The PDK used here is ASAP7 with modified .lib files: the timing, capacitance and power values were changed, while the .lef, .gds and wire RC files are unchanged. All results below are for the modified .lib, and differ from what the original PDK gives.

$ cat src/rtl/wormhole_arbiter_pkg.sv
// Shared NoC definitions for the output-port arbiter blocks.
// Latency: n/a (types, constants and a combinational helper only).
// Backpressure: n/a.
package wormhole_arbiter_pkg;

    // Number of input ports competing for one output port.
    localparam int NOC_NUM_PORTS = 4;

    // Output-port ownership FSM.
    typedef enum logic {
        IDLE   = 1'b0,
        LOCKED = 1'b1
    } arb_state_t;

    // Binary index of a one-hot vector; zero for an all-zero vector.
    function automatic logic [1:0] onehot_to_idx(input logic [NOC_NUM_PORTS-1:0] oh);
        logic [1:0] idx;
        idx = 2'd0;
        for (int i = 0; i < NOC_NUM_PORTS; i++) begin
            if (oh[i]) begin
                idx = 2'(i);
            end
        end
        return idx;
    endfunction

endpackage

$ cat src/rtl/wormhole_arbiter_rr_priority_select.sv
// Rotating-priority pick: first set bit of eligible searching upward from rr_ptr, wrapping.
// Latency: purely combinational.
// Backpressure: none; found=0 and grant_oh=0 when nothing is eligible.
// Ports: eligible (4b request vector), rr_ptr (2b start index), grant_oh (4b one-hot), found.
module rr_priority_select
    import wormhole_arbiter_pkg::*;
(
    input  logic [NOC_NUM_PORTS-1:0] eligible,
    input  logic [1:0]               rr_ptr,
    output logic [NOC_NUM_PORTS-1:0] grant_oh,
    output logic                     found
);

    always_comb begin
        logic [1:0] idx;
        idx      = 2'd0;
        grant_oh = '0;
        found    = 1'b0;
        for (int k = 0; k < NOC_NUM_PORTS; k++) begin
            // 2-bit add wraps 3 -> 0 naturally.
            idx = rr_ptr + 2'(k);
            if (!found && eligible[idx]) begin
                grant_oh[idx] = 1'b1;
                found         = 1'b1;
            end
        end
    end

endmodule

$ cat src/rtl/wormhole_arbiter.sv
// Wormhole output-port arbiter: locks the port to one input from header to tail transfer.
// Latency: one cycle from eligible header to registered grant; out_valid is combinational once locked.
// Backpressure: out_ready=0 holds the granted input (port_block[g]=1); a stalled tail keeps the lock.
// Ports: clk, reset (sync, active-high); req_valid/req_head/req_tail (per input), req_addr (2b per input);
//        out_ready; grant (one-hot), mux_select, port_block, out_valid, busy.
module wormhole_arbiter
    import wormhole_arbiter_pkg::*;
#(
    parameter logic [1:0] PORT_ADDR = 2'd0,
    parameter int         NUM_IN    = 4
)(
    input  logic                  clk,
    input  logic                  reset,
    input  logic [NUM_IN-1:0]     req_valid,
    input  logic [NUM_IN-1:0]     req_head,
    input  logic [NUM_IN-1:0]     req_tail,
    input  logic [2*NUM_IN-1:0]   req_addr,
    input  logic                  out_ready,
    output logic [NUM_IN-1:0]     grant,
    output logic [1:0]            mux_select,
    output logic [NUM_IN-1:0]     port_block,
    output logic                  out_valid,
    output logic                  busy
);

    arb_state_t        state_q, state_d;
    logic [NUM_IN-1:0] grant_q, grant_d;
    logic [1:0]        mux_q, mux_d;
    logic [1:0]        rr_ptr, rr_ptr_d;
    logic [NUM_IN-1:0] eligible;
    logic [NUM_IN-1:0] sel_oh;
    logic              sel_found;

    // Only headers addressed to this output port may open a new packet.
    always_comb begin
        eligible = '0;
        for (int i = 0; i < NUM_IN; i++) begin
            eligible[i] = req_valid[i] & req_head[i] & (req_addr[2*i +: 2] == PORT_ADDR);
        end
    end

    rr_priority_select u_sel (
        .eligible (eligible),
        .rr_ptr   (rr_ptr),
        .grant_oh (sel_oh),
        .found    (sel_found)
    );

    always_ff @(posedge clk) begin
        if (reset) begin
            state_q <= IDLE;
            grant_q <= '0;
            mux_q   <= 2'd0;
            rr_ptr  <= 2'd0;
        end else begin
            state_q <= state_d;
            grant_q <= grant_d;
            mux_q   <= mux_d;
            rr_ptr  <= rr_ptr_d;
        end
    end

    always_comb begin
        state_d   = state_q;
        grant_d   = grant_q;
        mux_d     = mux_q;
        rr_ptr_d  = rr_ptr;
        out_valid = 1'b0;
        case (state_q)
            IDLE: begin
                // mux_select keeps its last value while idle; only grant is cleared.
                grant_d = '0;
                if (sel_found) begin
                    state_d = LOCKED;
                    grant_d = sel_oh;
                    mux_d   = onehot_to_idx(sel_oh);
                end
            end
            LOCKED: begin
                out_valid = req_valid[mux_q];
                // Release only when the tail actually transfers; priority moves past the winner.
                if (out_valid && out_ready && req_tail[mux_q]) begin
                    state_d  = IDLE;
                    grant_d  = '0;
                    rr_ptr_d = mux_q + 2'd1;
                end
            end
            default: begin
                state_d = IDLE;
                grant_d = '0;
            end
        endcase
    end

    assign grant      = grant_q;
    assign mux_select = mux_q;
    assign busy       = (state_q == LOCKED);
    // grant_q is zero in IDLE, so every input is blocked there; the owner is blocked only by downstream.
    assign port_block = ~grant_q | {NUM_IN{~out_ready}};

endmodule
$ cat config.mk
export PLATFORM = asap7
export DESIGN_NAME = wormhole_arbiter
export DESIGN_NICKNAME = d
export VERILOG_FILES = /design/src/rtl/wormhole_arbiter_pkg.sv /design/src/rtl/wormhole_arbiter_rr_priority_select.sv /design/src/rtl/wormhole_arbiter.sv
export SDC_FILE = /design/constraint.sdc
export NUM_CORES = 1
export LEC_CHECK = 0
export ABC_CLOCK_PERIOD_IN_PS = 200
export BC_NLDM_LIB_FILES = /design/modified/asap7sc7p5t_AO_RVT_FF_nldm_211120.lib /design/modified/asap7sc7p5t_INVBUF_RVT_FF_nldm_220122.lib /design/modified/asap7sc7p5t_OA_RVT_FF_nldm_211120.lib /design/modified/asap7sc7p5t_SIMPLE_RVT_FF_nldm_211120.lib /design/modified/asap7sc7p5t_SEQ_RVT_FF_nldm_220123.lib
export BUFFER_PORTS_ARGS = -buffer_cell BUFx2_ASAP7_75t_R
export CAP_MARGIN = 10
export CORE_MARGIN = 1
export CORE_UTILIZATION = 49
export CORNER = BC
export CTS_CLUSTER_DIAMETER = 8
export DETAILED_ROUTE_END_ITERATION = 10
export GPL_ROUTABILITY_DRIVEN = 0
export PLACE_DENSITY = 0.8
export SLEW_MARGIN = 15
export SYNTH_ARGS = -nofsm -noshare
export SYNTH_HDL_FRONTEND = slang
export SYNTH_HIERARCHICAL = 1
export SYNTH_MINIMUM_KEEP_SIZE = 0
export SYNTH_SLANG_ARGS = --single-unit
$ cat constraint.sdc
# times in ps, capacitances in fF
create_clock -name clk -period 200 [get_ports clk]
set_clock_uncertainty 10 [all_clocks]
set_input_delay 40 -clock clk [delete_from_list [all_inputs] [get_ports clk]]
set_output_delay 40 -clock clk [all_outputs]
set_load 1 [all_outputs]
$ cat asap7_excerpts/config.mk
# From asap7/config.mk (excerpt)
# The design's config.mk overrides what is set with ?=.
export DONT_USE_CELLS          = *x1p*_ASAP7* *xp*_ASAP7*
export DONT_USE_CELLS          += SDF* ICG*
export IO_PLACER_H             ?= M4
export IO_PLACER_V             ?= M5
export MIN_ROUTING_LAYER       ?= M2
export MIN_CLK_ROUTING_LAYER   ?= M4
export MAX_ROUTING_LAYER       ?= M7
$ cat asap7_excerpts/tech.lef
# From asap7/lef/asap7_tech_1x_201209.lef (excerpt)
LAYER M1
  TYPE ROUTING ;
  DIRECTION VERTICAL ;
  PITCH 0.036 ;
  WIDTH 0.018 ;
END M1
LAYER M2
  TYPE ROUTING ;
  DIRECTION HORIZONTAL ;
  WIDTH 0.018 ;
  PITCH 0.045 0.036 ;
END M2
LAYER M3
  TYPE ROUTING ;
  DIRECTION VERTICAL ;
  PITCH 0.036 ;
  WIDTH 0.018 ;
END M3
LAYER M4
  TYPE ROUTING ;
  DIRECTION HORIZONTAL ;
  PITCH 0.048 ;
  WIDTH 0.024 ;
END M4
LAYER M5
  TYPE ROUTING ;
  DIRECTION VERTICAL ;
  PITCH 0.048 ;
  WIDTH 0.024 ;
END M5
LAYER M6
  TYPE ROUTING ;
  DIRECTION HORIZONTAL ;
  PITCH 0.064 ;
  WIDTH 0.032 ;
END M6
LAYER M7
  TYPE ROUTING ;
  DIRECTION VERTICAL ;
  PITCH 0.064 ;
  WIDTH 0.032 ;
  TYPE ROUTING ;
  DIRECTION VERTICAL ;
END M7
# From asap7/lef/asap7sc7p5t_28_R_1x_220121a.lef (excerpt)
SITE asap7sc7p5t
  CLASS CORE ;
  SIZE 0.054 BY 0.270 ;
END asap7sc7p5t
$ cat asap7_excerpts/setRC.tcl
# From asap7/setRC.tcl (excerpt)
# Resistance in kohm and capacitance in fF, per um of wire. Final timing uses extracted values instead.
set_layer_rc -layer M2 -resistance 4.62311E-02 -capacitance 1.84542E-01
set_layer_rc -layer M3 -resistance 3.63251E-02 -capacitance 1.53955E-01
set_layer_rc -layer M4 -resistance 2.03083E-02 -capacitance 1.89434E-01
set_layer_rc -layer M5 -resistance 1.93005E-02 -capacitance 1.71593E-01
set_layer_rc -layer M6 -resistance 1.18619E-02 -capacitance 1.76146E-01
set_layer_rc -layer M7 -resistance 1.25311E-02 -capacitance 1.47030E-01
set_wire_rc -signal -resistance 3.23151E-02 -capacitance 1.73323E-01
set_wire_rc -clock -resistance 5.13971E-02 -capacitance 1.44549E-01
$ cat asap7_excerpts/modified/cells.lib
/* Modified .lib (not the original ASAP7 values) */
/* An excerpt, not the whole library; the values are the modified ones that the flow read. It holds,
   for a selection of cell families, the type with the most total area after synthesis of the first
   run. Some cells of the worst setup path after synthesis of the first run are included. Some of
   that path's arcs have their delay table, with only the index points near the path's slews and
   loads. Of an arc's conditions, only those that set its delay on the path are kept. Further tables
   are examples, with their first few index points only. All files have the units and conditions of
   the first. Other cells, attributes and tables are omitted. */
/* /design/modified/asap7sc7p5t_AO_RVT_FF_nldm_211120.lib (modified) */
library (asap7sc7p5t_AO_RVT_FF_nldm_211120) {
  delay_model : table_lookup;
  capacitive_load_unit (1,ff);
  leakage_power_unit : "1pW";
  time_unit : "1ps";
  voltage_unit : "1V";
  input_threshold_pct_fall : 50;
  input_threshold_pct_rise : 50;
  nom_voltage : 0.77;
  output_threshold_pct_fall : 50;
  output_threshold_pct_rise : 50;
  slew_lower_threshold_pct_fall : 10;
  slew_lower_threshold_pct_rise : 10;
  slew_upper_threshold_pct_fall : 90;
  slew_upper_threshold_pct_rise : 90;
  lu_table_template (delay_template_7x7_x1) {
    variable_1 : input_net_transition;
    variable_2 : total_output_net_capacitance;
  }
  cell (AO21x1_ASAP7_75t_R) {
    area : 0.08748;
    leakage_power () {
      value : 52.4897;
    }
    pin (Y) {
      direction : output;
      function : "(A1 * A2) + (B)";
      timing () {
        related_pin : "A1";
        timing_sense : positive_unate;
        timing_type : combinational;
        cell_fall (delay_template_7x7_x1) {
          index_1 ("5, 10");
          index_2 ("0.72, 1.44");
          values ( \
            "13.5442, 15.619", \
            "14.9621, 17.0357" \
          );
        }
      }
    }
    pin (A1) {
      direction : input;
      capacitance : 0.700609;
    }
    pin (A2) {
      direction : input;
      capacitance : 0.716615;
    }
    pin (B) {
      direction : input;
      capacitance : 0.716943;
    }
  }
  cell (AO32x1_ASAP7_75t_R) {
    area : 0.11664;
    pin (Y) {
      direction : output;
      function : "(A1 * A2 * A3) + (B1 * B2)";
      timing () {
        related_pin : "A3";
        timing_sense : positive_unate;
        timing_type : combinational;
        when : "(A1 * A2 * B1 * !B2)";
        cell_fall (delay_template_7x7_x1) {
          index_1 ("5, 10");
          index_2 ("1.44, 2.88, 5.76");
          values ( \
            "23.0646, 26.9636, 33.837", \
            "24.1885, 28.1068, 34.9833" \
          );
        }
      }
    }
    pin (A1) {
      direction : input;
      capacitance : 0.628204;
    }
    pin (A2) {
      direction : input;
      capacitance : 0.530803;
    }
    pin (A3) {
      direction : input;
      capacitance : 0.584716;
    }
    pin (B1) {
      direction : input;
      capacitance : 0.549077;
    }
    pin (B2) {
      direction : input;
      capacitance : 0.500691;
    }
  }
}
/* /design/modified/asap7sc7p5t_INVBUF_RVT_FF_nldm_220122.lib (modified) */
library (asap7sc7p5t_INVBUF_RVT_FF_nldm_211120) {
  lu_table_template (delay_template_7x7_x1) {
    variable_1 : input_net_transition;
    variable_2 : total_output_net_capacitance;
  }
  power_lut_template (power_template_7x7_x1) {
    variable_1 : input_transition_time;
    variable_2 : total_output_net_capacitance;
  }
  cell (BUFx6f_ASAP7_75t_R) {
    area : 0.1458;
    leakage_power () {
      value : 169.605;
    }
    pin (Y) {
      direction : output;
      function : "A";
      timing () {
        related_pin : "A";
        timing_sense : positive_unate;
        timing_type : combinational;
        cell_rise (delay_template_7x7_x1) {
          index_1 ("5, 10, 20");
          index_2 ("5.76, 11.52, 23.04");
          values ( \
            "6.8255, 8.38237, 11.2418", \
            "7.65601, 9.19937, 12.0577", \
            "9.01005, 10.5601, 13.4357" \
          );
        }
      }
    }
    pin (A) {
      direction : input;
      capacitance : 1.21318;
    }
  }
  cell (INVx1_ASAP7_75t_R) {
    area : 0.04374;
    leakage_power () {
      value : 23.8098;
    }
    pin (Y) {
      direction : output;
      function : "!A";
      timing () {
        related_pin : "A";
        timing_sense : negative_unate;
        timing_type : combinational;
        cell_rise (delay_template_7x7_x1) {
          index_1 ("5, 10, 20");
          index_2 ("0.72, 1.44");
          values ( \
            "4.73622, 6.5371", \
            "6.08402, 8.07062", \
            "7.99143, 10.6302" \
          );
        }
      }
      internal_power () {
        related_pin : "A";
        rise_power (power_template_7x7_x1) {
          index_1 ("5, 10");
          index_2 ("0.72, 1.44, 2.88");
          values ( \
            "0.235732, 0.242782, 0.248567", \
            "0.22697, 0.231213, 0.235507" \
          );
        }
      }
    }
    pin (A) {
      direction : input;
      capacitance : 0.943528;
    }
  }
  cell (INVx4_ASAP7_75t_R) {
    area : 0.08748;
    pin (Y) {
      direction : output;
      function : "!A";
      timing () {
        related_pin : "A";
        timing_sense : negative_unate;
        timing_type : combinational;
        cell_fall (delay_template_7x7_x1) {
          index_1 ("5, 10, 20");
          index_2 ("2.88, 5.76");
          values ( \
            "4.20356, 5.80569", \
            "5.21937, 7.20417", \
            "6.55969, 9.14883" \
          );
        }
      }
    }
    pin (A) {
      direction : input;
      capacitance : 3.57875;
    }
  }
}
/* /design/modified/asap7sc7p5t_OA_RVT_FF_nldm_211120.lib (modified) */
library (asap7sc7p5t_OA_RVT_FF_nldm_211120) {
  lu_table_template (delay_template_7x7_x1) {
    variable_1 : input_net_transition;
    variable_2 : total_output_net_capacitance;
  }
  cell (OA211x2_ASAP7_75t_R) {
    area : 0.11664;
    leakage_power () {
      value : 56.0337;
    }
    pin (Y) {
      direction : output;
      function : "(A1 * B * C) + (A2 * B * C)";
      timing () {
        related_pin : "A2";
        timing_sense : positive_unate;
        timing_type : combinational;
        cell_rise (delay_template_7x7_x1) {
          index_1 ("5, 10, 20");
          index_2 ("1.44, 2.88");
          values ( \
            "11.7249, 13.526", \
            "12.47, 14.2437", \
            "14.2261, 15.9878" \
          );
        }
      }
    }
    pin (A1) {
      direction : input;
      capacitance : 0.557401;
    }
    pin (A2) {
      direction : input;
      capacitance : 0.587532;
    }
    pin (B) {
      direction : input;
      capacitance : 0.450128;
    }
    pin (C) {
      direction : input;
      capacitance : 0.460679;
    }
  }
}
/* /design/modified/asap7sc7p5t_SIMPLE_RVT_FF_nldm_211120.lib (modified) */
library (asap7sc7p5t_SIMPLE_RVT_FF_nldm_250407) {
  lu_table_template (delay_template_7x7) {
    variable_1 : input_net_transition;
    variable_2 : total_output_net_capacitance;
  }
  power_lut_template (power_template_7x7) {
    variable_1 : input_transition_time;
    variable_2 : total_output_net_capacitance;
  }
  cell (AND2x2_ASAP7_75t_R) {
    area : 0.08748;
    cell_leakage_power : 74.9394;
    leakage_power () {
      value : 74.9394;
    }
    pin (Y) {
      direction : output;
      function : "(A * B)";
      internal_power () {
        related_pin : "B";
        rise_power (power_template_7x7) {
          index_1 ("5, 10, 20");
          index_2 ("1.44, 2.88");
          values ( \
            "0.785365, 0.811591", \
            "0.773489, 0.796413", \
            "0.758544, 0.772723" \
          );
        }
      }
    }
    pin (A) {
      direction : input;
      capacitance : 0.757806;
    }
    pin (B) {
      direction : input;
      capacitance : 0.773195;
    }
  }
  cell (AND4x1_ASAP7_75t_R) {
    area : 0.10206;
    pin (Y) {
      direction : output;
      function : "(A * B * C * D)";
      timing () {
        related_pin : "D";
        timing_sense : positive_unate;
        timing_type : combinational;
        cell_rise (delay_template_7x7) {
          index_1 ("5, 10");
          index_2 ("0.72, 1.44, 2.88");
          values ( \
            "10.7704, 12.2139, 14.6349", \
            "11.0688, 12.511, 14.929" \
          );
        }
      }
    }
    pin (A) {
      direction : input;
      capacitance : 0.881171;
    }
    pin (B) {
      direction : input;
      capacitance : 0.822571;
    }
    pin (C) {
      direction : input;
      capacitance : 0.820229;
    }
    pin (D) {
      direction : input;
      capacitance : 0.844275;
    }
  }
  cell (NAND2x1_ASAP7_75t_R) {
    area : 0.08748;
    cell_leakage_power : 54.7671;
    leakage_power () {
      value : 54.7671;
    }
    pin (Y) {
      direction : output;
      function : "(!A) + (!B)";
      timing () {
        related_pin : "A";
        timing_sense : negative_unate;
        timing_type : combinational;
        cell_rise (delay_template_7x7) {
          index_1 ("5, 10, 20");
          index_2 ("0.72, 1.44, 2.88");
          values ( \
            "4.65296, 5.85432, 8.18958", \
            "5.63639, 6.84492, 9.19608", \
            "7.37658, 8.81454, 11.2584" \
          );
        }
      }
    }
    pin (A) {
      direction : input;
      capacitance : 1.00345;
    }
    pin (B) {
      direction : input;
      capacitance : 1.00491;
    }
  }
  cell (NOR2x1_ASAP7_75t_R) {
    area : 0.08748;
    cell_leakage_power : 34.4047;
    leakage_power () {
      value : 34.4047;
    }
    pin (Y) {
      direction : output;
      function : "(!A * !B)";
      timing () {
        related_pin : "A";
        timing_sense : negative_unate;
        timing_type : combinational;
        cell_rise (delay_template_7x7) {
          index_1 ("5, 10, 20");
          index_2 ("0.72, 1.44");
          values ( \
            "5.56019, 7.10824", \
            "6.55892, 8.15638", \
            "7.8456, 9.75021" \
          );
        }
      }
    }
    pin (A) {
      direction : input;
      capacitance : 1.37269;
    }
    pin (B) {
      direction : input;
      capacitance : 1.39128;
    }
  }
  cell (OR2x2_ASAP7_75t_R) {
    area : 0.08748;
    cell_leakage_power : 60.8754;
    leakage_power () {
      value : 60.8754;
    }
    pin (Y) {
      direction : output;
      function : "(A) + (B)";
      timing () {
        related_pin : "A";
        timing_sense : positive_unate;
        timing_type : combinational;
        cell_rise (delay_template_7x7) {
          index_1 ("5, 10, 20");
          index_2 ("1.44, 2.88, 5.76");
          values ( \
            "8.57022, 9.9834, 12.4747", \
            "9.50664, 10.9162, 13.412", \
            "11.2715, 12.681, 15.1703" \
          );
        }
      }
    }
    pin (A) {
      direction : input;
      capacitance : 0.665978;
    }
    pin (B) {
      direction : input;
      capacitance : 0.663569;
    }
  }
  cell (XOR2x2_ASAP7_75t_R) {
    area : 0.16038;
    cell_leakage_power : 100.941;
    leakage_power () {
      value : 100.941;
    }
    pin (Y) {
      direction : output;
      function : "(A * !B) + (!A * B)";
      timing () {
        related_pin : "A";
        timing_sense : non_unate;
        timing_type : combinational;
        cell_rise (delay_template_7x7) {
          index_1 ("5, 10");
          index_2 ("1.44, 2.88, 5.76");
          values ( \
            "12.2049, 13.5708, 15.896", \
            "12.9801, 14.3483, 16.673" \
          );
        }
      }
    }
    pin (A) {
      direction : input;
      capacitance : 1.00578;
    }
    pin (B) {
      direction : input;
      capacitance : 1.09256;
    }
  }
}
/* /design/modified/asap7sc7p5t_SEQ_RVT_FF_nldm_220123.lib (modified) */
library (asap7sc7p5t_SEQ_RVT_FF_nldm_220123) {
  lu_table_template (delay_template_7x7) {
    variable_1 : input_net_transition;
    variable_2 : total_output_net_capacitance;
  }
  power_lut_template (passive_power_template_7x1) {
    variable_1 : input_transition_time;
  }
  cell (DFFHQNx1_ASAP7_75t_R) {
    area : 0.2916;
    leakage_power () {
      value : 128.093;
    }
    pin (QN) {
      direction : output;
      function : "IQN";
      timing () {
        related_pin : "CLK";
        timing_sense : non_unate;
        timing_type : rising_edge;
        cell_rise (delay_template_7x7) {
          index_1 ("5, 10");
          index_2 ("0.72, 1.44, 2.88");
          values ( \
            "24.6411, 27.0729, 31.049", \
            "25.7893, 28.1921, 32.1727" \
          );
        }
      }
    }
    pin (CLK) {
      direction : input;
      capacitance : 0.579431;
      internal_power () {
        when : "(!D * !QN)";
        fall_power (passive_power_template_7x1) {
          index_1 ("5, 10");
          values ( \
            "0.788333, 0.78197" \
          );
        }
      }
    }
    pin (D) {
      direction : input;
      capacitance : 0.689698;
    }
    ff (IQN,IQNN) {
      clocked_on : "CLK";
      next_state : "!D";
    }
  }
}
The following results are with the modified .lib, not the original.
; Cells and area after synthesis of the first run, for the excerpt's cell types
[synth_cell_usage]
columns = cell, count, area_um2
row1 = DFFHQNx1, 9, 2.624
row2 = AND2x2, 10, 0.875
row3 = INVx1, 20, 0.875
row4 = NAND2x1, 10, 0.875
row5 = AO21x1, 9, 0.787
row6 = AO32x1, 5, 0.583
row7 = NOR2x1, 5, 0.437
row8 = AND4x1, 4, 0.408
row9 = OA211x2, 3, 0.350
row10 = BUFx6f, 2, 0.292
row11 = OR2x2, 2, 0.175
row12 = XOR2x2, 1, 0.160
row13 = INVx4, 1, 0.087
row14 = types not in the excerpt (14), 24, 2.726
row15 = total, 105, 11.256

; Cell delays on the worst setup path before layout of the first run
; Ideal clock, no wire load.
[synth_path_start]
path_kind = in2reg
port_arrival_ps = 40.0
[synth_arcs]
columns = cell, pins, edges, in_slew_ps, load_cap_fF, cell_delay_ps, t_out_ps
row1 = INVx1, A -> Y, fall -> rise, 0.0, 0.84, 3.7, 43.7
row2 = AND4x1, D -> Y, rise -> rise, 5.3, 1.21, 11.8, 55.4
row3 = BUFx6f, A -> Y, rise -> rise, 6.7, 9.38, 8.1, 63.5
row4 = INVx4, A -> Y, rise -> fall, 6.8, 2.09, 4.1, 67.6
row5 = AO21x1, A1 -> Y, fall -> fall, 4.2, 0.58, 12.9, 80.5
row6 = AO32x1, A3 -> Y, fall -> fall, 6.2, 2.20, 25.4, 105.9
row7 = INVx1, A -> Y, fall -> rise, 14.9, 0.72, 7.0, 112.9
row8 = AO21x1, A2 -> Y, rise -> rise, 8.1, 0.59, 12.2, 125.1
row9 = OA211x2, A2 -> Y, rise -> rise, 6.6, 0.69, 11.0, 136.2
[synth_path_end]
arrival_time_ps = 136.2
t_required_ps = 179.1
slack_ps = 43.0

The following results are with the modified .lib, not the original.
==> metrics.txt, run 1 <==
# TYPE chip_impl_metric gauge
chip_impl_info{name="outcome",value="finished, final reports clean"} 1
chip_impl_metric{name="critical_path.n_buffers_inverters",unit=""} 1
chip_impl_metric{name="worstSkewPairLatency",unit="ps"} 15
chip_impl_metric{name="drt_initial_violations",unit=""} 4
chip_impl_info{name="cp_slowest_cell",value="DFFHQNx1_ASAP7_75t_R"} 1
chip_impl_metric{name="reg2reg_slack",unit="ps"} 50
chip_impl_metric{name="io_pins",unit=""} 35
chip_impl_metric{name="synth_sequential_area_ratio",unit="%"} 23.3
chip_impl_metric{name="yosysUniqueCellTypes",unit=""} 27
chip_impl_metric{name="timing.critical_path.arrival",unit="ps"} 124
chip_impl_metric{name="timing_worst_slew_pin_value",unit="ps"} 54.9
chip_impl_metric{name="core-area",unit="um^2"} 21.8
chip_impl_metric{name="design.die.area",unit="um^2"} 46.1
chip_impl_metric{name="clkTransAtPathRegs",unit="ps"} 8
chip_impl_metric{name="detailed_router_iteration_count_before_antenna_repair",unit=""} 5
chip_impl_metric{name="max_freq",unit="GHz"} 5.76
chip_impl_info{name="grt_setup_unrepaired",value="false"} 1
chip_impl_metric{name="fp-row-count",unit=""} 17
chip_impl_metric{name="pwr_density_cell",unit="nW/um^2"} 15000
chip_impl_metric{name="critPathMaxStageDelay",unit="ps"} 47
chip_impl_metric{name="worst-endpoint-required",unit="ps"} 150
chip_impl_metric{name="timing.max_cap.violations",unit=""} 0
chip_impl_metric{name="globalRouteOverflowTotal",unit=""} 0
chip_impl_metric{name="count_of_hold_buffers_inserted_by_post_cts_repair",unit=""} 0
chip_impl_metric{name="cts.path.max_buffers",unit=""} 2
chip_impl_metric{name="dr_total_vias",unit=""} 938
chip_impl_metric{name="final_layout_size_suffix_gt1_share",unit="%"} 47.4
chip_impl_metric{name="worst_slew_margin_rel",unit="%"} 82.8
chip_impl_metric{name="first_global_vias",unit=""} 1005
chip_impl_metric{name="final_period_minus_worst_setup_slack",unit="ps"} 174
chip_impl_metric{name="detailedPlacementHpwl",unit="um"} 198
chip_impl_metric{name="leakage",unit="nW"} 6.74
chip_impl_info{name="min-delay-start",value="reset"} 1
chip_impl_metric{name="route.detailed.vias_per_inst",unit=""} 5.55
chip_impl_metric{name="post_drt_wl_per_cell",unit="um"} 1.33
chip_impl_metric{name="setup_violations",unit=""} 0
chip_impl_info{name="critical_path.top_delay_family",value="flip-flops"} 1
chip_impl_metric{name="die_height",unit="um"} 6.79
chip_impl_info{name="worst_hold_path.endpoint",value="mux_select[1]"} 1
chip_impl_metric{name="routed_wirelength",unit="um"} 224
chip_impl_metric{name="final_antenna_net_count",unit=""} 0
chip_impl_metric{name="netlist_area",unit="um^2"} 11.3
chip_impl_info{name="worst_r2r_endpoint",value="mux_select[0]"} 1
chip_impl_metric{name="fin_worst_hold_slack",unit="ps"} 31.1
chip_impl_metric{name="numCtsBuffers",unit=""} 3
chip_impl_info{name="highest-signal-layer",value="M5"} 1
chip_impl_metric{name="hold_viol",unit=""} 0
chip_impl_metric{name="fin_crit_sh",unit="%"} 86.9
chip_impl_metric{name="detailroute.wirelength.m3",unit="um"} 101
chip_impl_metric{name="totalNegativeSetupSlack",unit="ps"} 0
chip_impl_metric{name="final-max-slew-violation-count",unit=""} 0
chip_impl_info{name="timing.setup.critical_path_class",value="reg -> out"} 1
chip_impl_metric{name="net_count_after_synthesis",unit=""} 128
chip_impl_metric{name="p_total",unit="W"} 0.000209
chip_impl_metric{name="cts_setup_buffers",unit=""} 0
chip_impl_info{name="tritoncts",value="done"} 1
chip_impl_metric{name="ys.warnings.count",unit=""} 33
chip_impl_info{name="hold_path.class",value="in -> reg"} 1
chip_impl_metric{name="syn_avg_cell_area",unit="um^2"} 0.107
chip_impl_metric{name="layout-area-overhead-vs-synth",unit="%"} 24.3
chip_impl_info{name="endpoint_kind",value="output pin"} 1
chip_impl_metric{name="hold_depth",unit=""} 3
chip_impl_metric{name="grt_start_max_net_pins",unit=""} 9
chip_impl_metric{name="post_cts_sizing",unit=""} 0
chip_impl_info{name="cp-start-kind",value="register"} 1
chip_impl_metric{name="r2r.worst_path.cells",unit=""} 6
chip_impl_metric{name="grtUsageTotal",unit="%"} 6.64
chip_impl_metric{name="worstPathMaxFanout",unit=""} 6
chip_impl_metric{name="floorplan_die_width",unit="um"} 6.79
chip_impl_metric{name="m4RoutedLength",unit="um"} 24
chip_impl_metric{name="syn_inst",unit=""} 105
chip_impl_metric{name="quantity_of_i_o_buffers_inserted_on_ports",unit=""} 34
chip_impl_info{name="crit-reg2reg-launch",value="rr_ptr[1]"} 1
chip_impl_metric{name="htreeDepth",unit=""} 1
chip_impl_metric{name="final_net_count",unit=""} 159
chip_impl_metric{name="diodes",unit=""} 0
chip_impl_info{name="ctsRootBufferMaster",value="BUFx2_ASAP7_75t_R"} 1
chip_impl_metric{name="route.detailed.drc",unit=""} 0
chip_impl_metric{name="drt-m2-wl",unit="um"} 74
chip_impl_metric{name="grt_first_pass_wirelength",unit="um"} 383
chip_impl_metric{name="initial_standard_cell_utilization_of_the_core",unit="%"} 51.6
chip_impl_metric{name="synth-seq-cells",unit=""} 9
chip_impl_metric{name="ir_drop",unit="mV"} 6.02
chip_impl_metric{name="cts.sinks",unit=""} 9
chip_impl_info{name="timing.critical_path.cells",value="AND2x2 -> AO21x1 -> AO22x2 -> BUFx2"} 1
-- placed cells by master (no fill, tap or decap) --
cell                  netlist  layout
BUFx2_ASAP7_75t_R           3      37
INVx1_ASAP7_75t_R          20      20
NAND2x1_ASAP7_75t_R        10      10
AND2x2_ASAP7_75t_R         10      10
AO21x1_ASAP7_75t_R          9       9
DFFHQNx1_ASAP7_75t_R        9       9
NOR2x1_ASAP7_75t_R          5       5
AO32x1_ASAP7_75t_R          5       5
AND4x1_ASAP7_75t_R          4       4
OA211x2_ASAP7_75t_R         3       3
AOI21x1_ASAP7_75t_R         3       3
INVx2_ASAP7_75t_R           1       2
AO22x2_ASAP7_75t_R          2       2
OAI21x1_ASAP7_75t_R         2       2
OR3x1_ASAP7_75t_R           2       2
AND4x2_ASAP7_75t_R          2       2
AO21x2_ASAP7_75t_R          2       2
OR2x2_ASAP7_75t_R           2       2
INVx8_ASAP7_75t_R           1       1
AND3x1_ASAP7_75t_R          1       1
XOR2x2_ASAP7_75t_R          1       1
BUFx3_ASAP7_75t_R           1       1
INVx4_ASAP7_75t_R           1       1
OAI22x1_ASAP7_75t_R         1       1
-- how the worst max path moves through the flow --
stage,start,end,slack (ps),cells after the start
after floorplan,req_addr[1],mux_select[0],43,9
after global placement,req_addr[1],mux_select[0],26,9
after detailed placement,req_addr[1],mux_select[0],25,9
after CTS,mux_select[1],out_valid,26,4
after global routing,mux_select[1],out_valid,23,4
final,mux_select[1],out_valid,26,4
-- where the power goes --
| part | total [W] | switching [W] | internal (W) |
|---|---|---|---|
| logic | 0.0000722 | 0.0000294 | 0.0000429 |
| registers | 0.0000864 | 0.00000733 | 0.0000790 |
| clock network | 0.0000507 | 0.0000281 | 0.0000226 |
| total | 0.000209 | 0.0000648 | 0.000144 |
-- per-layer routing --
| metal | vias to the layer above | global-route usage [%] |
|---|---|---|
| M7 | - | 0 |
| M6 | 0 | 0 |
| M5 | 0 | 4.10 |
| M4 | 21 | 3.81 |
| M3 | 56 | 13.1 |
| M2 | 461 | 11.7 |
| M1 | 400 | - |
-- synthesized netlist by cell type --
library cell           n  share of area [%]
INVx1_ASAP7_75t_R     20                7.8
AND2x2_ASAP7_75t_R    10                7.8
NAND2x1_ASAP7_75t_R   10                7.8
AO21x1_ASAP7_75t_R     9                7.0
DFFHQNx1_ASAP7_75t_R   9                 23
AO32x1_ASAP7_75t_R     5                5.2
NOR2x1_ASAP7_75t_R     5                3.9
AND4x1_ASAP7_75t_R     4                3.6
AOI21x1_ASAP7_75t_R    3                3.1
BUFx2_ASAP7_75t_R      3                1.9
OA211x2_ASAP7_75t_R    3                3.1
AND4x2_ASAP7_75t_R     2                2.1
AO21x2_ASAP7_75t_R     2                1.8
AO22x2_ASAP7_75t_R     2                2.6
BUFx4f_ASAP7_75t_R     2                2.1
BUFx6f_ASAP7_75t_R     2                2.6
OAI21x1_ASAP7_75t_R    2                2.1
OR2x2_ASAP7_75t_R      2                1.6
OR3x1_ASAP7_75t_R      2                1.6
AND3x1_ASAP7_75t_R     1               0.78
BUFx12f_ASAP7_75t_R    1                2.3
BUFx3_ASAP7_75t_R      1               0.78
INVx2_ASAP7_75t_R      1               0.52
INVx4_ASAP7_75t_R      1               0.78
INVx8_ASAP7_75t_R      1                1.3
OAI22x1_ASAP7_75t_R    1                1.3
XOR2x2_ASAP7_75t_R     1                1.4
-- area by class of cell --
class,count,area (um^2)
inverters,23,1.17
repair buffers,35,2.57
multi-input cells,64,6.37
fillers,147,7.81
clock buffers,3,0.219
flip-flops and latches,9,2.62
well taps,34,0.991
clock inverters,1,0.0583
-- through the flow --
| stage | utilization, % | cell area, um^2 | worst slack [ps] | instances |
|---|---|---|---|---|
| global placement | 62.9 | 13.7 | 26.1 | 165 |
| CTS | 64.2 | 14.0 | 25.8 | 169 |
| detailed placement | 62.9 | 13.7 | 24.8 | 165 |
| finish | 64.2 | 14.0 | 26.2 | 169 |
| global route | 64.2 | 14.0 | 22.7 | 169 |
| floorplan | - | 11.3 | 43.0 | 105 |
-- state kept, by name, indices dropped and copies added (netlist names) --
| signal | count |
|---|---|
| mux_select | 2 |
| grant | 4 |
| rr_ptr | 2 |
| busy | 1 |
-- worst min-delay path: cells and delay by family --
| family | cells | cell delay [ps] |
|---|---|---|
| and+or+nand+nor | 1 | 6 |
| buffers and inverters | 2 | 17 |
-- cells by family after synthesis --
group	share of synthesized area, %
simple gates	29.0
buf+inv	20.1
compound gates	26.2
flops	23.3
xor+xnor	1.42
Note: power is estimated with default switching activity, not from simulation.
==> run 2: changes to the inputs <==
- CORE_ASPECT_RATIO: default -> 1.1
The following results are with the modified .lib, not the original.
==> run 2 against run 1 <==
Compared with the run above: largest cell class unchanged; die area hardly changed; maximum frequency is 0.22% lower; highest routed layer unchanged; first-iteration DRC count grew to 6.5 times the previous value.
==> metrics.txt, run 2 (same netlist as run 1, synthesis figures left out) <==
# TYPE chip_impl_metric gauge
chip_impl_info{name="outcome",value="finished, final reports clean"} 1
chip_impl_metric{name="critPathMaxStageDelay",unit="ps"} 48
chip_impl_metric{name="worstSkewPairLatency",unit="ps"} 15
chip_impl_metric{name="clkTransAtPathRegs",unit="ps"} 8
chip_impl_metric{name="cts.path.max_buffers",unit=""} 2
chip_impl_metric{name="fin_crit_sh",unit="%"} 87.1
chip_impl_metric{name="count_of_hold_buffers_inserted_by_post_cts_repair",unit=""} 0
chip_impl_info{name="timing.critical_path.cells",value="AND2x2 -> AO21x1 -> AO22x2 -> BUFx2"} 1
chip_impl_metric{name="core-area",unit="um^2"} 22.0
chip_impl_metric{name="grtUsageTotal",unit="%"} 6.37
chip_impl_metric{name="quantity_of_i_o_buffers_inserted_on_ports",unit=""} 34
chip_impl_metric{name="routed_wirelength",unit="um"} 223
chip_impl_metric{name="final_antenna_net_count",unit=""} 0
chip_impl_info{name="grt_setup_unrepaired",value="false"} 1
chip_impl_metric{name="cts_setup_buffers",unit=""} 0
chip_impl_info{name="hold_path.class",value="in -> reg"} 1
chip_impl_metric{name="route.detailed.drc",unit=""} 0
chip_impl_metric{name="fp-row-count",unit=""} 18
chip_impl_metric{name="cts.sinks",unit=""} 9
chip_impl_metric{name="critical_path.n_buffers_inverters",unit=""} 1
chip_impl_info{name="layout.cells.most_common_list",value="37 x BUFx2_ASAP7_75t_R, 20 x INVx1_ASAP7_75t_R, 10 x NAND2x1_ASAP7_75t_R, 10 x AND2x2_ASAP7_75t_R"} 1
chip_impl_metric{name="initial_standard_cell_utilization_of_the_core",unit="%"} 51.1
chip_impl_metric{name="final-seq-area",unit="um^2"} 2.62
chip_impl_metric{name="worst-endpoint-required",unit="ps"} 150
chip_impl_metric{name="pwr_density_cell",unit="nW/um^2"} 14900
chip_impl_metric{name="htreeDepth",unit=""} 1
chip_impl_metric{name="postLayoutCoreUtil",unit="%"} 63.8
chip_impl_metric{name="detailedPlacementHpwl",unit="um"} 193
chip_impl_metric{name="design.die.area",unit="um^2"} 46.2
chip_impl_metric{name="final_period_minus_worst_setup_slack",unit="ps"} 174
chip_impl_metric{name="worstPathMaxFanout",unit=""} 6
chip_impl_metric{name="setup_violations",unit=""} 0
chip_impl_metric{name="timing.critical_path.arrival",unit="ps"} 124
chip_impl_metric{name="timing_worst_slew_pin_value",unit="ps"} 57.2
chip_impl_metric{name="drt_initial_violations",unit=""} 26
chip_impl_metric{name="final-max-slew-violation-count",unit=""} 0
chip_impl_metric{name="ir_drop",unit="mV"} 7.74
chip_impl_metric{name="max_freq",unit="GHz"} 5.74
chip_impl_metric{name="hold_viol",unit=""} 0
chip_impl_metric{name="die_height",unit="um"} 7.03
chip_impl_metric{name="numCtsBuffers",unit=""} 3
chip_impl_metric{name="globalRouteOverflowTotal",unit=""} 0
chip_impl_metric{name="dr_total_vias",unit=""} 946
chip_impl_info{name="endpoint_kind",value="output pin"} 1
chip_impl_metric{name="timing.max_cap.violations",unit=""} 0
chip_impl_metric{name="multi_input_area",unit="um^2"} 6.37
chip_impl_info{name="cp_slowest_cell",value="DFFHQNx1_ASAP7_75t_R"} 1
chip_impl_metric{name="final_net_count",unit=""} 159
chip_impl_metric{name="route.detailed.vias_per_inst",unit=""} 5.53
chip_impl_metric{name="post_drt_wl_per_cell",unit="um"} 1.30
chip_impl_info{name="layout.cells.most_common",value="BUFx2_ASAP7_75t_R"} 1
chip_impl_metric{name="leakage",unit="nW"} 6.74
chip_impl_metric{name="first_global_vias",unit=""} 1025
chip_impl_metric{name="grt_start_max_net_pins",unit=""} 9
chip_impl_metric{name="io_pins",unit=""} 35
chip_impl_info{name="critical_path.top_delay_family",value="flip-flops"} 1
chip_impl_info{name="timing.setup.critical_path_class",value="reg -> out"} 1
chip_impl_info{name="cp-start-kind",value="register"} 1
chip_impl_info{name="ctsRootBufferMaster",value="BUFx2_ASAP7_75t_R"} 1
chip_impl_metric{name="diodes",unit=""} 0
chip_impl_metric{name="totalNegativeSetupSlack",unit="ps"} 0
chip_impl_metric{name="largest_reg_flops",unit=""} 4
chip_impl_metric{name="detailed_router_iteration_count_before_antenna_repair",unit=""} 3
chip_impl_metric{name="post_cts_sizing",unit=""} 0
chip_impl_metric{name="layout-area-overhead-vs-synth",unit="%"} 24.9
chip_impl_metric{name="floorplan_die_width",unit="um"} 6.57
chip_impl_metric{name="grt_first_pass_wirelength",unit="um"} 379
chip_impl_metric{name="worst_slew_margin_rel",unit="%"} 82.1
chip_impl_info{name="tritoncts",value="done"} 1
chip_impl_metric{name="fillCellCount",unit=""} 143
chip_impl_metric{name="final_layout_size_suffix_gt1_share",unit="%"} 47.4
## run 2: cell counts in the layout (fill, tap and decap cells not counted)
No cell type changed its count.
## run 2: worst min-delay path: stages
cell and delay (ps):
BUFx2_ASAP7_75t_R 8, INVx1_ASAP7_75t_R 9, AND3x1_ASAP7_75t_R 6
## run 2: path summary, 6_finish.rpt
kind	startpoint	to	slack, ps	cells past startpoint
worst max-delay path	mux_select[1]	out_valid	26	4
worst min-delay path	reset	mux_select[1]	32	3
worst max register to register	rr_ptr[1]	mux_select[0]	50	6
worst min register to register	grant[3]	grant[3]	32	2
## run 2: metrics by stage
| step | std cells | area [um^2] | setup WS [ps] | power, W | hold WS (ps) |
|---|---|---|---|---|---|
| 3_5_place_dp | 167 | 13.8 | 24.1 | 0.000161 | 31.7 |
| 2_1_floorplan | 105 | 11.3 | 43.0 | 0.000150 | 27.2 |
| 6_report | 171 | 14.1 | 25.9 | 0.000210 | 31.7 |
| 3_3_place_gp | 167 | 13.8 | 26.3 | 0.000160 | 31.2 |
| 4_1_cts | 171 | 14.1 | 25.5 | 0.000211 | 31.4 |
| 5_1_grt | 171 | 14.1 | 22.6 | 0.000216 | 32.4 |
## run 2: metal layers
layer	global-route usage (%)	vias to the layer above	wire length (um)	part of all wire, %
M1	-	400	-	-
M2	10.7	460	73	33
M3	13.6	55	112	50
M4	3.25	31	15	6.7
M5	3.51	0	22	9.9
M6	0	0	0	0
M7	0	-	0	0
## run 2: cell type report
class	instances	share of cell area, %
Tap cell	36	7.47
Timing Repair Buffer	35	18.3
Clock buffer	3	1.56
Clock inverter	1	0.415
Inverter	23	8.30
Multi-Input combinational cell	64	45.3
Sequential cell	9	18.7
## run 2: report_power, final
part	internal [W]	leakage [nW]	switching, W	total, W
logic	0.0000429	5.37	0.0000292	0.0000721
registers	0.0000790	1.26	0.00000761	0.0000866
clock network	0.0000226	0.109	0.0000288	0.0000514
==> run 3: changes to the inputs <==
- ABC_AREA: default -> 1
- BUFFER_PORTS_ARGS: -buffer_cell BUFx2_ASAP7_75t_R -> default
- CORE_UTILIZATION: 49 -> 55
- DONT_BUFFER_PORTS: default -> 1
- PLACE_DENSITY: 0.8 -> 0.73
The following results are with the modified .lib, not the original.
==> run 3 against run 2 <==
Compared with the run above: hold slack got worse by 20 ps; core utilization is 4.3 points lower; count of clock-buffer cells in the layout grew 1; design area grew 26%; combinational power is 19% lower; cell count up 16%; highest routed layer unchanged; sequential share of layout area decreased by 3.8 points; register-to-register slack lost 27 ps; largest cell class unchanged; routed wire length up 24%; global-route usage hardly changed; non-clock buffer count fell by 34; critical path type is now reg -> reg; largest power group unchanged; critical endpoint is now mux_select[0]; synthesized cell count grew 50%.
==> metrics.txt, run 3 <==
# TYPE chip_impl_metric gauge
chip_impl_metric{name="detailroute.wirelength.m3",unit="um"} 141
chip_impl_metric{name="quantity_of_i_o_buffers_inserted_on_ports",unit=""} 0
chip_impl_metric{name="final-max-slew-violation-count",unit=""} 0
chip_impl_metric{name="io_pins",unit=""} 35
chip_impl_metric{name="core-area",unit="um^2"} 29.7
chip_impl_info{name="tritoncts",value="done"} 1
chip_impl_metric{name="synth-seq-cells",unit=""} 9
chip_impl_info{name="critical_path.top_delay_family",value="simple AND/OR/NAND/NOR gates"} 1
chip_impl_metric{name="cts.sinks",unit=""} 9
chip_impl_info{name="synthDominantAreaCellType",value="NAND2x1_ASAP7_75t_R"} 1
chip_impl_metric{name="fp-row-count",unit=""} 21
chip_impl_info{name="outcome",value="finished, final reports clean"} 1
chip_impl_metric{name="worst-endpoint-required",unit="ps"} 202
chip_impl_metric{name="fillCellCount",unit=""} 179
chip_impl_metric{name="final_net_count",unit=""} 180
chip_impl_metric{name="netlist_area",unit="um^2"} 17.0
chip_impl_metric{name="pwr_density_cell",unit="nW/um^2"} 11100
chip_impl_info{name="grt_setup_unrepaired",value="false"} 1
chip_impl_info{name="endpoint_kind",value="register"} 1
chip_impl_metric{name="cts_setup_buffers",unit=""} 0
chip_impl_metric{name="globalRouteOverflowTotal",unit=""} 0
chip_impl_metric{name="syn_inst",unit=""} 157
chip_impl_metric{name="drt_initial_violations",unit=""} 22
chip_impl_metric{name="final_layout_size_suffix_gt1_share",unit="%"} 34.0
chip_impl_metric{name="floorplan_die_width",unit="um"} 7.31
chip_impl_metric{name="max_freq",unit="GHz"} 5.65
chip_impl_metric{name="share_of_synthesized_registers_carrying_an_async_set_or_reset",unit="%"} 0
chip_impl_metric{name="ys.warnings.count",unit=""} 33
chip_impl_metric{name="hold_viol",unit=""} 0
chip_impl_info{name="ys.flop_type",value="DFFHQNx1_ASAP7_75t_R"} 1
chip_impl_metric{name="net_count_after_synthesis",unit=""} 180
chip_impl_metric{name="detailedPlacementHpwl",unit="um"} 242
chip_impl_info{name="synthTopCellsByCount",value="39 x NAND2x1_ASAP7_75t_R, 27 x AND2x2_ASAP7_75t_R, 17 x OAI21x1_ASAP7_75t_R"} 1
chip_impl_info{name="timing.critical_path.cells",value="INVx1 -> XNOR2x2 -> NAND2x1 -> NAND2x2 -> OR4x1 -> NAND2x1 -> INVx1 -> NAND2x1 -> OAI21x1 -> OA21x2"} 1
chip_impl_info{name="cp_slowest_cell",value="DFFHQNx1_ASAP7_75t_R"} 1
chip_impl_metric{name="timing_worst_slew_pin_value",unit="ps"} 55.0
chip_impl_metric{name="ir_drop",unit="mV"} 3.57
chip_impl_metric{name="grtUsageTotal",unit="%"} 6.37
chip_impl_metric{name="post_cts_sizing",unit=""} 0
chip_impl_metric{name="p_total",unit="W"} 0.000196
chip_impl_metric{name="synth_sequential_area_ratio",unit="%"} 15.4
chip_impl_metric{name="timing.critical_path.arrival",unit="ps"} 179
chip_impl_metric{name="clkTransAtPathRegs",unit="ps"} 8
chip_impl_info{name="hold_path.class",value="in -> reg"} 1
chip_impl_metric{name="grt_first_pass_wirelength",unit="um"} 471
chip_impl_info{name="timing.setup.critical_path_class",value="reg -> reg"} 1
chip_impl_info{name="ctsRootBufferMaster",value="BUFx2_ASAP7_75t_R"} 1
chip_impl_metric{name="drt-m2-wl",unit="um"} 88
chip_impl_metric{name="fin_crit_sh",unit="%"} 88.6
chip_impl_metric{name="detailed_router_iteration_count_before_antenna_repair",unit=""} 2
chip_impl_info{name="layout.cells.most_common",value="NAND2x1_ASAP7_75t_R"} 1
chip_impl_metric{name="route.detailed.vias_per_inst",unit=""} 5.60
chip_impl_metric{name="design.die.area",unit="um^2"} 57.3
chip_impl_metric{name="layout-area-overhead-vs-synth",unit="%"} 3.68
chip_impl_info{name="synthTopCellsByArea",value="NAND2x1_ASAP7_75t_R 20%, DFFHQNx1_ASAP7_75t_R 15%, AND2x2_ASAP7_75t_R 14%"} 1
chip_impl_metric{name="routed_wirelength",unit="um"} 276
chip_impl_metric{name="leakage",unit="nW"} 9.41
chip_impl_metric{name="cts.path.max_buffers",unit=""} 2
chip_impl_info{name="layout.cells.most_common_list",value="39 x NAND2x1_ASAP7_75t_R, 27 x AND2x2_ASAP7_75t_R, 17 x OAI21x1_ASAP7_75t_R"} 1
chip_impl_metric{name="fin_worst_hold_slack",unit="ps"} 11.4
chip_impl_metric{name="totalNegativeSetupSlack",unit="ps"} 0
chip_impl_metric{name="critPathMaxStageDelay",unit="ps"} 30
chip_impl_metric{name="m4RoutedLength",unit="um"} 19
chip_impl_metric{name="setup_violations",unit=""} 0
chip_impl_metric{name="numCtsBuffers",unit=""} 3
chip_impl_metric{name="syn_avg_cell_area",unit="um^2"} 0.109
chip_impl_metric{name="synth_top_area_share",unit="%"} 20.0
chip_impl_info{name="cp-start-kind",value="register"} 1
chip_impl_metric{name="critical_path.n_buffers_inverters",unit=""} 2
chip_impl_metric{name="first_global_vias",unit=""} 1204
chip_impl_metric{name="die_height",unit="um"} 7.84
chip_impl_metric{name="grt_start_max_net_pins",unit=""} 19
chip_impl_metric{name="initial_standard_cell_utilization_of_the_core",unit="%"} 57.4
chip_impl_metric{name="worstSkewPairLatency",unit="ps"} 15
chip_impl_metric{name="final_period_minus_worst_setup_slack",unit="ps"} 177
chip_impl_metric{name="yosysUniqueCellTypes",unit=""} 25
chip_impl_metric{name="count_of_hold_buffers_inserted_by_post_cts_repair",unit=""} 0
chip_impl_metric{name="worstPathMaxFanout",unit=""} 7
chip_impl_metric{name="post_drt_wl_per_cell",unit="um"} 1.39
chip_impl_info{name="post-synth-top-count-cell",value="NAND2x1_ASAP7_75t_R"} 1
chip_impl_metric{name="htreeDepth",unit=""} 1
chip_impl_info{name="crit_path_frequent_cell",value="NAND2x1_ASAP7_75t_R"} 1
chip_impl_metric{name="largest_reg_flops",unit=""} 4
chip_impl_metric{name="diodes",unit=""} 0
chip_impl_metric{name="final_antenna_net_count",unit=""} 0
chip_impl_metric{name="dr_total_vias",unit=""} 1108
chip_impl_metric{name="timing.max_cap.violations",unit=""} 0
chip_impl_metric{name="worst_slew_margin_rel",unit="%"} 82.8
chip_impl_metric{name="route.detailed.drc",unit=""} 0
## run 3: changes by cell type after synthesis, sizes merged, moves of 5 or more
cell	before	now
AND4	6	1
AND3	1	6
AO32	5	0
AO21	11	0
OAI21	2	17
NAND2	10	46
AND2	10	28
## run 3: logic make-up (layout without fill, tap and decap cells)
family | Yosys count | after routing | share of synthesized area (%)
compound gates | 22 | 22 | 14.8
xor+xnor | 3 | 3 | 2.82
buf+inv | 25 | 24 | 11.3
flops | 9 | 9 | 15.4
simple gates | 98 | 98 | 55.7
## run 3: worst reg2reg max path, stage by stage, from the launching register on
cell                  delay, ps
DFFHQNx1_ASAP7_75t_R         30
INVx1_ASAP7_75t_R            27
XNOR2x2_ASAP7_75t_R          19
NAND2x1_ASAP7_75t_R           8
NAND2x2_ASAP7_75t_R           7
OR4x1_ASAP7_75t_R            16
NAND2x1_ASAP7_75t_R           7
INVx1_ASAP7_75t_R            18
NAND2x1_ASAP7_75t_R          15
OAI21x1_ASAP7_75t_R           7
OA21x2_ASAP7_75t_R           10
## run 3: power breakdown
part	switching [W]	total, W	internal (W)
sequential	0.00000310	0.0000810	0.0000779
combinational	0.0000322	0.0000582	0.0000259
clock	0.0000250	0.0000568	0.0000318
## run 3: final timing paths
path | from | endpoint | cells after the start | slack, ps
setup / recovery | rr_ptr[1] | mux_select[0] | 10 | 23
hold / removal | reset | busy | 1 | 11
setup reg to reg | rr_ptr[1] | mux_select[0] | 10 | 23
hold reg to reg | grant[0] | grant[0] | 2 | 22
## run 3: area by class of cell
class | count | area, um^2 | area share (%)
inverters | 19 | 0.919 | 5.20
multi-input cells | 123 | 12.5 | 70.7
repair buffers | 1 | 0.0875 | 0.495
clock buffers | 4 | 0.321 | 1.82
well taps | 42 | 1.22 | 6.93
flip-flops and latches | 9 | 2.62 | 14.9
## run 3: metal layers
metal	vias to the layer above	global-route usage (%)	part of all wire, %
M1	481	-	-
M7	-	0	0
M4	32	2.11	6.9
M3	51	13.5	51
M6	0	0	0
M5	0	3.50	9.4
M2	544	12.0	32
## run 3: stage by stage
stage	cells	setup WS (ps)	cell area, um^2	util (%)
6_report	198	22.9	17.7	59.5
5_1_grt	198	15.8	17.7	59.5
4_1_cts	198	22.5	17.7	59.5
3_5_place_dp	194	22.9	17.4	58.4
3_3_place_gp	194	25.2	17.4	58.4
2_1_floorplan	157	32.9	17.0	-
